--- config.mk ---
export PLATFORM = asap7
export DESIGN_NAME = panel_scan_ctrl
export DESIGN_NICKNAME = d
export VERILOG_FILES = /design/src/rtl/panel_scan_ctrl.sv
export SDC_FILE = /design/constraint.sdc
export NUM_CORES = 1
export LEC_CHECK = 0
export BUFFER_PORTS_ARGS = -buffer_cell BUFx2_ASAP7_75t_R
export CAP_MARGIN = 30
export CORE_MARGIN = 3
export CORE_UTILIZATION = 56
export CORNER = TC
export DETAILED_ROUTE_END_ITERATION = 8
export GPL_ROUTABILITY_DRIVEN = 1
export PLACE_DENSITY = 0.81
export SYNTH_ARGS = -nofsm -noshare
export SYNTH_HDL_FRONTEND = slang
export SYNTH_SLANG_ARGS = --single-unit
--- constraint.sdc ---
# times in ps, capacitances in fF
create_clock -name clk -period 290 [get_ports clk]
set_input_delay 14.5 -clock clk [delete_from_list [all_inputs] [get_ports clk]]
set_output_delay 14.5 -clock clk [all_outputs]
set_load 2 [all_outputs]
--- src/rtl/panel_scan_ctrl.sv ---
// HUB75 scan/timing generator: framebuffer read addresses, shared PWM reference and panel control pins.
// One line = SHIFT (2 cycles/column), TAIL, BLANK, LATCH, ADVANCE; linear PWM, one step per full row sweep.
module panel_scan_ctrl #(
    parameter int PWM_WIDTH = 12,
    parameter int COL_BITS  = 5,
    parameter int ROW_BITS  = 4
) (
    input  logic                 clk,
    input  logic                 rst,
    input  logic                 en,
    output logic [COL_BITS-1:0]  col_addr,
    output logic [ROW_BITS-1:0]  row_addr,
    output logic [PWM_WIDTH-1:0] pwm,
    output logic                 panel_clk,
    output logic                 panel_lat,
    output logic                 panel_oe_n,
    output logic [ROW_BITS-1:0]  panel_row,
    output logic                 frame_start
);

    typedef enum logic [2:0] {
        S_IDLE    = 3'd0,
        S_SHIFT   = 3'd1,
        S_TAIL    = 3'd2,
        S_BLANK   = 3'd3,
        S_LATCH   = 3'd4,
        S_ADVANCE = 3'd5
    } state_t;

    localparam logic [COL_BITS:0] CNT_LAST = {(COL_BITS+1){1'b1}};

    state_t               r_state, w_state_nxt;
    logic [COL_BITS:0]    r_cnt, w_cnt_nxt;
    logic [ROW_BITS-1:0]  r_row, w_row_nxt;
    logic [PWM_WIDTH-1:0] r_pwm, w_pwm_nxt;
    logic                 r_valid, w_valid_nxt;
    logic [ROW_BITS-1:0]  r_prow, w_prow_nxt;
    logic                 r_clk, r_lat, r_oe_n, r_fs;
    logic                 w_clk_nxt, w_lat_nxt, w_oe_n_nxt, w_fs_nxt;

    always_comb begin
        w_state_nxt = r_state;
        w_cnt_nxt   = r_cnt;
        w_row_nxt   = r_row;
        w_pwm_nxt   = r_pwm;
        w_valid_nxt = r_valid;
        w_prow_nxt  = r_prow;
        w_fs_nxt    = 1'b0;
        case (r_state)
            S_IDLE: begin
                if (en) begin
                    w_state_nxt = S_SHIFT;
                    w_cnt_nxt   = '0;
                end
            end
            S_SHIFT: begin
                w_cnt_nxt = r_cnt + 1'b1;
                if (r_cnt == CNT_LAST) w_state_nxt = S_TAIL;
            end
            S_TAIL:  w_state_nxt = S_BLANK;
            S_BLANK: begin
                // Entering LATCH: the new row select appears together with the latch strobe.
                w_state_nxt = S_LATCH;
                w_prow_nxt  = r_row;
                w_valid_nxt = 1'b1;
            end
            S_LATCH: begin
                w_state_nxt = S_ADVANCE;
                w_cnt_nxt   = '0;
            end
            S_ADVANCE: begin
                w_cnt_nxt = '0;
                w_row_nxt = r_row + 1'b1;
                if (r_row == '1) begin
                    w_pwm_nxt = r_pwm + 1'b1;
                    w_fs_nxt  = (r_pwm == '1);
                end
                w_state_nxt = en ? S_SHIFT : S_IDLE;
            end
            default: w_state_nxt = S_IDLE;
        endcase

        // Output values are decoded from the next state so every pin comes straight off a flop.
        w_clk_nxt  = ((w_state_nxt == S_SHIFT) && !w_cnt_nxt[0] && (w_cnt_nxt[COL_BITS:1] != '0))
                     || (w_state_nxt == S_TAIL);
        w_lat_nxt  = (w_state_nxt == S_LATCH);
        w_oe_n_nxt = !(((w_state_nxt == S_SHIFT) || (w_state_nxt == S_TAIL)) && w_valid_nxt);
    end

    always_ff @(posedge clk or posedge rst) begin
        if (rst) begin
            r_state <= S_IDLE;
            r_cnt   <= '0;
            r_row   <= '0;
            r_pwm   <= '0;
            r_valid <= 1'b0;
            r_prow  <= '0;
            r_clk   <= 1'b0;
            r_lat   <= 1'b0;
            r_oe_n  <= 1'b1;
            r_fs    <= 1'b0;
        end else begin
            r_state <= w_state_nxt;
            r_cnt   <= w_cnt_nxt;
            r_row   <= w_row_nxt;
            r_pwm   <= w_pwm_nxt;
            r_valid <= w_valid_nxt;
            r_prow  <= w_prow_nxt;
            r_clk   <= w_clk_nxt;
            r_lat   <= w_lat_nxt;
            r_oe_n  <= w_oe_n_nxt;
            r_fs    <= w_fs_nxt;
        end
    end

    assign col_addr    = r_cnt[COL_BITS:1];
    assign row_addr    = r_row;
    assign pwm         = r_pwm;
    assign panel_clk   = r_clk;
    assign panel_lat   = r_lat;
    assign panel_oe_n  = r_oe_n;
    assign panel_row   = r_prow;
    assign frame_start = r_fs;

endmodule
--- asap7_excerpts/config.mk ---
# Excerpt of asap7/config.mk
# The design's config.mk overrides what is set with ?=.
export DONT_USE_CELLS          = *x1p*_ASAP7* *xp*_ASAP7*
export DONT_USE_CELLS          += SDF* ICG*
export IO_PLACER_H             ?= M4
export IO_PLACER_V             ?= M5
export MIN_ROUTING_LAYER       ?= M2
export MIN_CLK_ROUTING_LAYER   ?= M4
export MAX_ROUTING_LAYER       ?= M7
--- asap7_excerpts/tech.lef ---
# Excerpt of asap7/lef/asap7_tech_1x_201209.lef
LAYER M1
  TYPE ROUTING ;
  DIRECTION VERTICAL ;
  PITCH 0.036 ;
  WIDTH 0.018 ;
END M1
LAYER M2
  TYPE ROUTING ;
  DIRECTION HORIZONTAL ;
  WIDTH 0.018 ;
  PITCH 0.045 0.036 ;
END M2
LAYER M3
  TYPE ROUTING ;
  DIRECTION VERTICAL ;
  PITCH 0.036 ;
  WIDTH 0.018 ;
END M3
LAYER M4
  TYPE ROUTING ;
  DIRECTION HORIZONTAL ;
  PITCH 0.048 ;
  WIDTH 0.024 ;
END M4
LAYER M5
  TYPE ROUTING ;
  DIRECTION VERTICAL ;
  PITCH 0.048 ;
  WIDTH 0.024 ;
END M5
LAYER M6
  TYPE ROUTING ;
  DIRECTION HORIZONTAL ;
  PITCH 0.064 ;
  WIDTH 0.032 ;
END M6
LAYER M7
  TYPE ROUTING ;
  DIRECTION VERTICAL ;
  PITCH 0.064 ;
  WIDTH 0.032 ;
  TYPE ROUTING ;
  DIRECTION VERTICAL ;
END M7
# Excerpt of asap7/lef/asap7sc7p5t_28_R_1x_220121a.lef
SITE asap7sc7p5t
  CLASS CORE ;
  SIZE 0.054 BY 0.270 ;
END asap7sc7p5t
--- asap7_excerpts/setRC.tcl ---
# Excerpt of asap7/setRC.tcl
# kohm/um and fF/um, for estimates until the routed wires are extracted.
set_layer_rc -layer M2 -resistance 4.62311E-02 -capacitance 1.84542E-01
set_layer_rc -layer M3 -resistance 3.63251E-02 -capacitance 1.53955E-01
set_layer_rc -layer M4 -resistance 2.03083E-02 -capacitance 1.89434E-01
set_layer_rc -layer M5 -resistance 1.93005E-02 -capacitance 1.71593E-01
set_layer_rc -layer M6 -resistance 1.18619E-02 -capacitance 1.76146E-01
set_layer_rc -layer M7 -resistance 1.25311E-02 -capacitance 1.47030E-01
set_wire_rc -signal -resistance 3.23151E-02 -capacitance 1.73323E-01
set_wire_rc -clock -resistance 5.13971E-02 -capacitance 1.44549E-01
--- asap7_excerpts/cells.lib ---
/* An excerpt, not the whole library; the values are those that the flow read. It holds, for a
   selection of cell families, the type with the most total area after synthesis (run 1). It also
   covers part of the worst setup path after layout (run 1). Some of that path's arcs have their
   delay table, in full. The other tables are samples, cut to their first index points. Units and
   nominal conditions, the same in each file, are given once. Other cells, attributes and tables are
   omitted. */
/* asap7/lib/NLDM/asap7sc7p5t_AO_RVT_TT_nldm_211120.lib.gz */
library (asap7sc7p5t_AO_RVT_TT_nldm_211120) {
  delay_model : table_lookup;
  capacitive_load_unit (1,ff);
  leakage_power_unit : "1pW";
  time_unit : "1ps";
  voltage_unit : "1V";
  input_threshold_pct_fall : 50;
  input_threshold_pct_rise : 50;
  nom_temperature : 25;
  nom_voltage : 0.7;
  output_threshold_pct_fall : 50;
  output_threshold_pct_rise : 50;
  slew_lower_threshold_pct_fall : 10;
  slew_lower_threshold_pct_rise : 10;
  slew_upper_threshold_pct_fall : 90;
  slew_upper_threshold_pct_rise : 90;
  operating_conditions (PVT_0P7V_25C) {
    process : 1;
    temperature : 25;
    voltage : 0.7;
  }
  lu_table_template (delay_template_7x7_x1) {
    variable_1 : input_net_transition;
    variable_2 : total_output_net_capacitance;
  }
  cell (AOI21x1_ASAP7_75t_R) {
    area : 0.11664;
    pin (Y) {
      direction : output;
      function : "(!A1 * !B) + (!A2 * !B)";
      timing () {
        related_pin : "A2";
        timing_sense : negative_unate;
        timing_type : combinational;
        cell_rise (delay_template_7x7_x1) {
          index_1 ("5, 10, 20, 40, 80, 160, 320");
          index_2 ("0.36, 0.72, 1.44, 2.88, 5.76, 11.52, 23.04");
          values ( \
            "8.81627, 10.2534, 13.0825, 18.6841, 29.846, 52.1161, 96.6249", \
            "10.205, 11.6247, 14.4887, 20.0967, 31.2791, 53.5571, 98.0454", \
            "12.4691, 14.1163, 17.1697, 22.8172, 33.9947, 56.2696, 100.784", \
            "15.6743, 17.6764, 21.3561, 27.8388, 39.3208, 61.6117, 106.311", \
            "20.0445, 22.7222, 27.3163, 35.4464, 48.9634, 72.4076, 117.14", \
            "26.1347, 29.6034, 35.6474, 46.218, 63.007, 91.2883, 138.723", \
            "35.3782, 39.8761, 47.9934, 61.3944, 83.2175, 118.549, 175.997" \
          );
        }
      }
    }
    pin (A1) {
      direction : input;
      capacitance : 1.11252;
    }
    pin (A2) {
      direction : input;
      capacitance : 0.963289;
    }
    pin (B) {
      direction : input;
      capacitance : 1.13437;
    }
  }
}
/* asap7/lib/NLDM/asap7sc7p5t_INVBUF_RVT_TT_nldm_220122.lib.gz */
library (asap7sc7p5t_INVBUF_RVT_TT_nldm_211120) {
  power_lut_template (power_template_7x7_x1) {
    variable_1 : input_transition_time;
    variable_2 : total_output_net_capacitance;
  }
  cell (INVx1_ASAP7_75t_R) {
    area : 0.04374;
    leakage_power () {
      value : 51.1588;
    }
    pin (Y) {
      direction : output;
      function : "!A";
      internal_power () {
        related_pin : "A";
        rise_power (power_template_7x7_x1) {
          index_1 ("5, 10");
          index_2 ("0.72, 1.44, 2.88");
          values ( \
            "0.121576, 0.124757, 0.126906", \
            "0.116237, 0.119238, 0.120157" \
          );
        }
      }
    }
    pin (A) {
      direction : input;
      capacitance : 0.619928;
    }
  }
}
/* asap7/lib/NLDM/asap7sc7p5t_SEQ_RVT_TT_nldm_220123.lib */
library (asap7sc7p5t_SEQ_RVT_TT_nldm_220123) {
  power_lut_template (passive_power_template_7x1) {
    variable_1 : input_transition_time;
  }
  cell (DFFASRHQNx1_ASAP7_75t_R) {
    area : 0.37908;
    leakage_power () {
      value : 288.555;
    }
    pin (QN) {
      direction : output;
      function : "IQN";
    }
    pin (CLK) {
      direction : input;
      capacitance : 0.462899;
      internal_power () {
        when : "(!D * !RESETN * !SETN * !QN)";
        rise_power (passive_power_template_7x1) {
          index_1 ("5, 10");
          values ( \
            "0.267014, 0.264108" \
          );
        }
      }
    }
    pin (D) {
      direction : input;
      capacitance : 0.561679;
    }
    pin (RESETN) {
      direction : input;
      capacitance : 0.73979;
    }
    pin (SETN) {
      direction : input;
      capacitance : 1.07945;
    }
    ff (IQN,IQNN) {
      clear : "!SETN";
      clocked_on : "CLK";
      next_state : "!D";
      preset : "!RESETN";
    }
  }
}
/* asap7/lib/NLDM/asap7sc7p5t_SIMPLE_RVT_TT_nldm_211120.lib.gz */
library (asap7sc7p5t_SIMPLE_RVT_TT_nldm_211120) {
  lu_table_template (delay_template_7x7_x1) {
    variable_1 : input_net_transition;
    variable_2 : total_output_net_capacitance;
  }
  cell (OR3x1_ASAP7_75t_R) {
    area : 0.08748;
    pin (Y) {
      direction : output;
      function : "(A) + (B) + (C)";
      timing () {
        related_pin : "B";
        timing_sense : positive_unate;
        timing_type : combinational;
        cell_fall (delay_template_7x7_x1) {
          index_1 ("5, 10, 20, 40, 80, 160, 320");
          index_2 ("0.72, 1.44, 2.88, 5.76, 11.52, 23.04, 46.08");
          values ( \
            "27.4302, 31.0292, 36.947, 47.2419, 66.3424, 103.807, 178.462", \
            "28.5706, 32.1562, 38.094, 48.3869, 67.5059, 104.964, 179.622", \
            "30.9661, 34.5532, 40.4876, 50.7821, 69.9154, 107.366, 182.025", \
            "35.4464, 39.0772, 45.0603, 55.3883, 74.5117, 111.955, 186.613", \
            "42.1911, 46.0072, 52.2006, 62.8343, 82.1971, 119.682, 194.327", \
            "52.2049, 56.285, 62.7755, 73.5906, 93.0974, 131.046, 205.641", \
            "67.7803, 72.1708, 79.2073, 90.3937, 110.074, 147.822, 223.104" \
          );
        }
      }
    }
    pin (A) {
      direction : input;
      capacitance : 0.591509;
    }
    pin (B) {
      direction : input;
      capacitance : 0.553062;
    }
    pin (C) {
      direction : input;
      capacitance : 0.553348;
    }
  }
  cell (XNOR2x2_ASAP7_75t_R) {
    area : 0.16038;
    leakage_power () {
      value : 236.537;
    }
    pin (Y) {
      direction : output;
      function : "(A * B) + (!A * !B)";
    }
    pin (A) {
      direction : input;
      capacitance : 0.972655;
    }
    pin (B) {
      direction : input;
      capacitance : 0.940348;
    }
  }
}
* Use of the excerpt's cells after synthesis (run 1)
** Cells by type
- DFFASRHQNx1 :: number 34, area 12.889 um^2
- INVx1 :: number 35, area 1.531 um^2
- XNOR2x2 :: number 7, area 1.123 um^2
- OR3x1 :: number 10, area 0.875 um^2
- AOI21x1 :: number 1, area 0.117 um^2
- types not in the excerpt (22) :: number 78, area 7.859 um^2
- all cells :: number 165, area 24.392 um^2

* Slew, load and delay along the final worst setup path (run 1)
With extracted wires. A load is pins plus wire; the timer also models wire resistance, so a delay can differ from the table's value at that load.
** Launch
- Path kind :: register -> register
- Launch clock arrival :: 49.9 ps
** Arc by arc
- DFFASRHQNx1 :: pins CLK -> QN, edge in and out rise -> fall, input wire delay 0.0 ps, input slew 28.1 ps, fanout 2, output load 1.47 fF, arc delay 65.6 ps, arrival at the output 115.5 ps
- OR3x1 :: pins B -> Y, edge in and out fall -> fall, input wire delay 0.1 ps, input slew 27.9 ps, fanout 1, output load 0.58 fF, arc delay 32.0 ps, arrival at the output 147.7 ps
- OR5x1 :: pins E -> Y, edge in and out fall -> fall, input wire delay 0.0 ps, input slew 11.1 ps, fanout 3, output load 1.88 fF, arc delay 53.4 ps, arrival at the output 201.1 ps
- BUFx3 :: pins A -> Y, edge in and out fall -> fall, input wire delay 0.1 ps, input slew 25.3 ps, fanout 10, output load 8.01 fF, arc delay 31.6 ps, arrival at the output 232.8 ps
- OR5x1 :: pins E -> Y, edge in and out fall -> fall, input wire delay 1.5 ps, input slew 24.5 ps, fanout 1, output load 1.14 fF, arc delay 51.8 ps, arrival at the output 286.1 ps
- AOI21x1 :: pins A2 -> Y, edge in and out fall -> rise, input wire delay 0.1 ps, input slew 20.4 ps, fanout 1, output load 0.96 fF, arc delay 15.2 ps, arrival at the output 301.3 ps
** At the end point
- Arrival time :: 301.4 ps
- Data required time :: 321.4 ps
- Path slack :: 19.9 ps

==> results of run 1 <==
-- power by group through the flow --
stage / Combinational [W] / Clock (W) / Sequential [W]
CTS: 0.000154 / 0.0000675 / 0.000165
global placement: 0.000152 / 0 / 0.000168
detailed placement: 0.000153 / 0 / 0.000169
floorplan: 0.000118 / 0 / 0.000168
global route: 0.000162 / 0.0000723 / 0.000168
finish: 0.000152 / 0.0000661 / 0.000165
-- path summary, 6_finish.rpt --
| check | startpoint | to | slack (ps) | depth (start not counted) |
|---|---|---|---|---|
| worst max-delay path | row_addr[1] | pwm[4] | 20 | 5 |
| worst min-delay path | en | r_cnt[0] | 3 | 3 |
| worst max register to register | row_addr[1] | pwm[4] | 20 | 5 |
| worst min register to register | r_valid | r_valid | 54 | 1 |
| max in group asynchronous | rst | panel_row[0] | 195 | 5 |
| min in group asynchronous | rst | r_cnt[4] | 6 | 4 |
-- registers in the layout, summed over array words and instances (netlist names) --
register     count
frame_start      1
panel_clk        1
panel_lat        1
panel_oe_n       1
panel_row        4
pwm             12
r_cnt            6
r_state          3
r_valid          1
row_addr         4
-- Yosys cell counts, drive strengths merged --
cell type,n,area share
INV,37,0.068
XNOR2,12,0.082
MAJ,1,0.0054
OR3,10,0.036
NOR2,2,0.0072
OR5,5,0.024
OAI21,4,0.019
AND3,4,0.014
OR4,7,0.029
AO32,2,0.0096
NOR3,1,0.0066
OA22,1,0.0060
NAND2,7,0.025
OA211,1,0.0048
AND4,3,0.013
OR2,5,0.018
DFFASRHQN,34,0.53
BUF,10,0.033
TIEHI,1,0.0018
AOI21,1,0.0048
AO21,7,0.025
OA21,6,0.025
AND2,4,0.014
-- cell type report --
cell class / count / area (um2) / area share
sequential: 34 / 12.89 / 0.4287
timing repair buffer: 42 / 3.193 / 0.1062
clock buffer: 7 / 0.5103 / 0.01697
multi-input combinational: 83 / 8.996 / 0.2992
tap: 46 / 1.341 / 0.04462
tie: 34 / 1.487 / 0.04947
inverter: 37 / 1.648 / 0.05480
-- per-stage QoR --
| step | utilization | hold slack (ps) | area, um2 | power (W) |
|---|---|---|---|---|
| floorplan | - | 37.44 | 25.84 | 0.0002860 |
| global placement | 0.7248 | 29.32 | 29.41 | 0.0003199 |
| detailed placement | 0.7248 | 29.52 | 29.41 | 0.0003221 |
| CTS | 0.7409 | 1.566 | 30.06 | 0.0003873 |
| global route | 0.7409 | 0.5078 | 30.06 | 0.0004022 |
| finish | 0.7409 | 2.991 | 30.06 | 0.0003832 |
-- critical path: stages (launching register included) --
cell         delay (ps)
DFFASRHQNx1          66
OR3x1                32
OR5x1                53
BUFx3                32
OR5x1                52
AOI21x1              15
-- logic make-up after synthesis --
family / synth area share
XOR/XNOR: 0.08189
adder cells (fa/ha/maj): 0.005380
flip-flops: 0.5284
other: 0.001793
AO/OA/AOI/OAI: 0.09444
buffers and inverters: 0.1010
AND/OR/NAND/NOR: 0.1871
-- routing by layer --
layer	track usage	share of wire
M2	0.06936	0.35
M3	0.07195	0.51
M4	0.02304	0.12
M5	0.01097	0.024
M6	0	0
M7	0	0
==> out/qor.yml, run 1 <==
clocking:
  cts_tree: "built"
  root_buffer: "BUFx2"
  cts_hold_buf: 2
  cts-buffers-inserted: 5
  cts_setup_buffers: 0
  clk_pin_slew_ps: 29
  htreeDepth: 2
  insertion_delay_ps: 51
  clock_tree.buffer_depth: 2
  cts_sinks: 34
  ctsResizeCount: 0
finish:
  final_common_cell: "BUFx2"
  n_antenna_cell: 0
  syn_to_final_growth_pct: 23.25
  layout_common_cells: "BUFx2 (40), INVx1 (35), DFFASRHQNx1 (34), TIEHIx1 (34), OR3x1 (10)"
  fin_nets: 240
  finalNonFillerCells: 283
  fill_cells: 211
  drive_gt1_frac: 0.3207
sta:
  rsz0062_at_grt: "false"
  min_period_ps: 270.1
  worstMarginPinSlew_ps: 100.8
  skew_ps: 4.189
  hold_viol_final: 0
  tns_ps: 0
  setup_violations: 0
  final_max_slew_viol_count: 0
  timing.fmax_mhz: 3703
  setup_ws_ps: 19.92
  fin_crit_sh: 0.9313
  slew_headroom: 0.6848
setup_path:
  critical_path_class: "reg2reg"
  crit_fanout: 10
  cp-end-kind: "flop"
  arrival_ps: 301
  start_kind: "flop"
  cp_data_required_time_ps: 321
flow_run:
  cap_violations: 0
floorplan:
  die_area_um2: 158.7
  pin_count: 32
  start_util: 0.6011
  rows: 23
  fp.dieH_um: 12.60
  core-area_um2: 40.58
  die_width_um: 12.60
synthesis:
  ys_ff_latch: 34
  syn_inst: 165
  ys_types: 27
  syn_area_per_cell_um2: 0.1478
  synth-seq-area-share: 0.5284
  syn_area_um2: 24.39
  ys_warn_count: 1
power:
  leakage_nw: 22.93
  ir_worst_vdd_v: 0.005089
  power_density_nw_per_um2: 12750
  p_switching_w: 0.0001398
  power_frac_clock: 0.173
  swShare: 0.3648
  p_int_w: 0.0002434
  power_frac_seq: 0.432
  p_comb_frac: 0.396
routing:
  final_antenna_net_count: 0
  route.m3.wl_um: 230
  wirelength_um: 455
  wl_per_cell_um: 1.608
  drt_iter0_drc: 29
  vias: 1568
  route.m4.wl_um: 54
  viasPerCell: 5.541
  wl_m2_um: 160
  first_pass_iters: 4
  drc_errors: 0
global_route:
  grt_pass1_wl_um: 741
  grt.total_usage: 0.03593
  grt_max_degree: 29
  gr-total-overflow: 0
  grt_pass1_vias: 1468
place:
  place_inst: 274
  dp_hpwl_um: 372.3
  port_buffers: 31
  dp_slack_ps: 20.12
  gp_congestion: 0.5004
worst_hold_path:
  hold_path_class: "in2reg"
status:
  outcome: "finished, final reports clean"
Note: power is estimated with default switching activity, not from simulation.
==> run 2, diff against run 1 <==
--- a/config.mk
+++ b/config.mk
@@ -12,6 +12,7 @@
 export CORNER = TC
 export DETAILED_ROUTE_END_ITERATION = 8
 export GPL_ROUTABILITY_DRIVEN = 1
+export GPL_TIMING_DRIVEN = 0
 export PLACE_DENSITY = 0.81
 export SYNTH_ARGS = -nofsm -noshare
 export SYNTH_HDL_FRONTEND = slang
==> run 2 against run 1 <==
Compared with the run above: maximum frequency down 3.5%; final cell count up 3.9%; hold slack better by 9.1 ps; die area unchanged.
==> out/qor.yml, run 2 (synthesis gave the netlist of run 1 again) <==
setup_path:
  critical_path_class: "reg2reg"
  cp-end-kind: "flop"
  arrival_ps: 313
  start_kind: "flop"
  cp_data_required_time_ps: 323
  crit_fanout: 10
routing:
  first_pass_iters: 2
  drc_errors: 0
  viasPerCell: 5.571
  drt_iter0_drc: 53
  wirelength_um: 453
  final_antenna_net_count: 0
  wl_per_cell_um: 1.541
  vias: 1638
finish:
  syn_to_final_growth_pct: 28.75
  layout_common_cells: "BUFx2 (48), INVx1 (35), DFFASRHQNx1 (34), TIEHIx1 (34), OR3x1 (10)"
  fill_cells: 189
  largest_register_ffs: 12
  n_antenna_cell: 0
  drive_gt1_frac: 0.3508
  final_common_cell: "BUFx2"
  fin_nets: 250
clocking:
  htreeDepth: 2
  cts_tree: "built"
  clock_tree.buffer_depth: 2
  insertion_delay_ps: 52
  ctsResizeCount: 0
  clk_pin_slew_ps: 32
  cts-buffers-inserted: 5
  root_buffer: "BUFx2"
  cts_sinks: 34
sta:
  whs_ps: 12.08
  rsz0062_at_grt: "false"
  timing.fmax_mhz: 3574
  hold_viol_final: 0
  slew_headroom: 0.8080
  fin_crit_sh: 0.9649
  setup_violations: 0
  final_max_slew_viol_count: 0
  worstMarginPinSlew_ps: 61.44
  tns_ps: 0
  min_period_ps: 279.8
  skew_ps: 4.326
place:
  gp_congestion: 0.5095
  port_buffers: 31
  dp_hpwl_um: 356.3
status:
  outcome: "finished, final reports clean"
power:
  leakage_nw: 24.85
  ir_worst_vdd_v: 0.005283
  power_density_nw_per_um2: 13480
global_route:
  grt_max_degree: 35
  gr-total-overflow: 0
  grt_pass1_wl_um: 714
  grt_pass1_vias: 1489
  grt.total_usage: 0.03410
worst_hold_path:
  hold_path_class: "in2async"
floorplan:
  fp.dieH_um: 12.60
  pin_count: 32
  start_util: 0.6011
  die_width_um: 12.60
  core-area_um2: 40.58
  rows: 23
  die_area_um2: 158.7
flow_run:
  cap_violations: 0
[run 2: cell types whose count changed in the layout (fill, tap and decap cells not counted)]
cell | previous run | this run
BUFx2 | 40 | 48
BUFx10 | 0 | 3
BUFx3 | 9 | 6
BUFx6f | 0 | 1
BUFx8 | 0 | 1
INVx4 | 0 | 1
[run 2: path summary, 6_finish.rpt]
kind	slack, ps	cells past startpoint	endpoint	start
max reg2reg	10	5	pwm[4]	row_addr[0]
min	12	5	pwm[8]	rst
min reg2reg	54	1	r_valid	r_valid
max	10	5	pwm[4]	row_addr[0]
min in group clk	16	4	r_cnt[0]	en
max in group asynchronous	210	6	panel_oe_n	rst
[run 2: cell type report]
cell class	instances	area (um2)	area share
Sequential cell	34	12.89	0.4104
Multi-Input combinational cell	83	8.996	0.2864
Timing Repair Buffer	42	3.397	0.1082
Inverter	37	1.648	0.05246
Tie cell	34	1.487	0.04735
Tap cell	46	1.341	0.04271
Buffer	10	0.8165	0.02600
Clock buffer	7	0.7436	0.02368
Clock inverter	1	0.08748	0.002786
[run 2: routing by layer]
metal  GRT usage  wire length (um)  up-vias
M1             -                 -      647
M2       0.06420               158      891
M3       0.06878               228       78
M4       0.02231                49       22
M5       0.01122                16        0
M6             0                 0        0
M7             0                 0        -
[run 2: repair_timing]
item,in CTS,in global routing
setup endpoints to repair,0,2
hold buffers,1,3
endpoints found under the hold margin,2,19
setup buffers,0,5
[run 2: power breakdown]
part	switching, W	internal [W]
sequential	0.0000225	0.000144
combinational	0.0000786	0.0000870
clock	0.0000465	0.0000450
[run 2: stage by stage]
step	util	power [W]	std cells	worst slack, ps	area, um2
finish	0.7740	0.0004233	294	10.19	31.41
global route	0.7740	0.0004436	294	4.845	31.41
CTS	0.7478	0.0004187	284	0.2601	30.34
detailed placement	0.7255	0.0003282	275	3.244	29.44
global placement	0.7255	0.0003261	275	7.989	29.44
floorplan	-	0.0002860	198	17.58	25.84
[run 2: worst max-delay path: stages (launching register included)]
cell	delay, ps
DFFASRHQNx1	75
OR3x1	35
OR5x1	57
BUFx6f	28
OR5x1	50
AOI21x1	14
==> run 3, diff against run 2 <==
==> constraint.sdc (replaced) <==
# times in ps, capacitances in fF
create_clock -name clk -period 290 [get_ports clk]
set_input_delay 58 -clock clk [delete_from_list [all_inputs] [get_ports clk]]
set_output_delay 58 -clock clk [all_outputs]
set_load 2 [all_outputs]
==> run 3 against run 2 <==
Compared with the run above: sequential share of layout area is 0.29 points higher; setup slack improved by 0.59 ps; routed wire length fell by 0.22%; global-route usage barely moved; maximum frequency up 0.21%; hold slack improved by 8.6 ps; register-to-register slack barely moved; non-clock buffer count fell by 3; largest power group unchanged; highest routed layer unchanged.
==> out/qor.yml, run 3 (synthesis gave the netlist of run 1 again) <==
setup_path:
  crit_fanout: 10
  cp_data_required_time_ps: 323
  rrSetupSlack_ps: 11
  start_kind: "flop"
  r2r-start: "row_addr[0]"
  r2r-end: "pwm[4]"
  critical_path_class: "reg2reg"
  reg2reg_depth: 5
  arrival_ps: 312
  cp-end-kind: "flop"
sta:
  skew_ps: 4.388
  fin_crit_sh: 0.9628
  setup_violations: 0
  rsz0062_at_grt: "false"
  final_max_slew_viol_count: 0
  tns_ps: 0
  slew_headroom: 0.8052
  min_period_ps: 279.2
  hold_viol_final: 0
  worstMarginPinSlew_ps: 62.35
  timing.fmax_mhz: 3581
finish:
  n_antenna_cell: 0
  drive_gt1_frac: 0.3429
  utilization: 0.7686
  final_common_cell: "BUFx2"
  largest_register_ffs: 12
  layout_common_cells: "BUFx2 (45), INVx1 (35), DFFASRHQNx1 (34), TIEHIx1 (34), OR3x1 (10)"
  fin_nets: 247
  syn_to_final_growth_pct: 27.86
global_route:
  busiest_layer: "M3"
  gr-usage-m4: 0.02231
  grt.total_usage: 0.03406
  gr-total-overflow: 0
  grt_max_degree: 35
  grt_pass1_wl_um: 713
  use_m3: 0.06878
  use_m2: 0.06398
  grt_pass1_vias: 1486
routing:
  final_antenna_net_count: 0
  route.m3.wl_um: 228
  drt_iter0_drc: 54
  wl_m2_um: 160
  viasPerCell: 5.536
  wl_per_cell_um: 1.553
  drc_errors: 0
  vias: 1611
  route.m4.wl_um: 47
  wirelength_um: 452
  first_pass_iters: 2
power:
  power_density_nw_per_um2: 13550
  leakage_nw: 24.65
  ir_worst_vdd_v: 0.005277
worst_hold_path:
  hold_path_class: "in2async"
clocking:
  root_buffer: "BUFx2"
  cts-buffers-inserted: 5
  clock_tree.buffer_depth: 2
  clk_pin_slew_ps: 33
  ctsResizeCount: 0
  insertion_delay_ps: 52
  cts_sinks: 34
  cts_tree: "built"
  htreeDepth: 2
place:
  gp_congestion: 0.5095
  dp_hpwl_um: 356.3
  port_buffers: 31
flow_run:
  cap_violations: 0
floorplan:
  core-area_um2: 40.58
  fp.dieH_um: 12.60
  die_width_um: 12.60
  pin_count: 32
  die_area_um2: 158.7
  start_util: 0.6011
  rows: 23
status:
  outcome: "finished, final reports clean"
==> run 3: area by class of cell <==
cell class,count,area (um2)
Clock buffer,7,0.7436
Multi-Input combinational cell,83,8.996
Timing Repair Buffer,39,3.178
Clock inverter,1,0.08748
Sequential cell,34,12.89
Buffer,10,0.8165
Tap cell,46,1.341
Tie cell,34,1.487
Inverter,37,1.648
Fill cell,195,9.390
==> run 3: critical path: stages (launching register included) <==
cell         delay, ps
DFFASRHQNx1         75
OR3x1               35
OR5x1               57
BUFx6f              28
OR5x1               50
AOI21x1             14
==> run 3: worst max path at each step <==
stage / from / to / slack [ps] / cells after the start
4_1_cts: row_addr[2] / pwm[4] / 0.3 / 5
3_5_place_dp: row_addr[2] / pwm[4] / 3 / 5
2_1_floorplan: row_addr[1] / pwm[4] / 18 / 5
3_3_place_gp: row_addr[0] / pwm[4] / 8 / 5
6_report: row_addr[0] / pwm[4] / 11 / 5
5_1_grt: row_addr[0] / pwm[4] / 5 / 5
==> run 3: power by group <==
part / total, W / switching [W] / internal, W
Sequential: 0.000166 / 0.0000225 / 0.000144
Combinational: 0.000165 / 0.0000785 / 0.0000865
Clock: 0.0000915 / 0.0000464 / 0.0000450
==> run 3: repair_timing <==
item,CTS,global route
setup endpoints to repair,0,2
hold buffers,0,1
endpoints found under the hold margin,0,2
setup buffers,0,5
==> run 3: per-layer routing <==
| metal | vias to the layer above | part of all wire |
|---|---|---|
| M2 | 876 | 0.35 |
| M5 | 0 | 0.035 |
| M1 | 641 | - |
| M7 | - | 0 |
| M3 | 72 | 0.50 |
| M6 | 0 | 0 |
| M4 | 22 | 0.10 |
==> run 3: per-stage QoR <==
stage                power, W  worst slack (ps)  hold slack (ps)  cell area, um2  std cells
floorplan           0.0002860             17.58            53.01           25.84        198
global placement    0.0003261             7.989            55.32           29.44        275
detailed placement  0.0003282             3.244            55.76           29.44        275
CTS                 0.0004184            0.2601            42.76           30.27        283
global route        0.0004428             4.852            15.50           31.19        291
finish              0.0004226             10.77            20.68           31.19        291
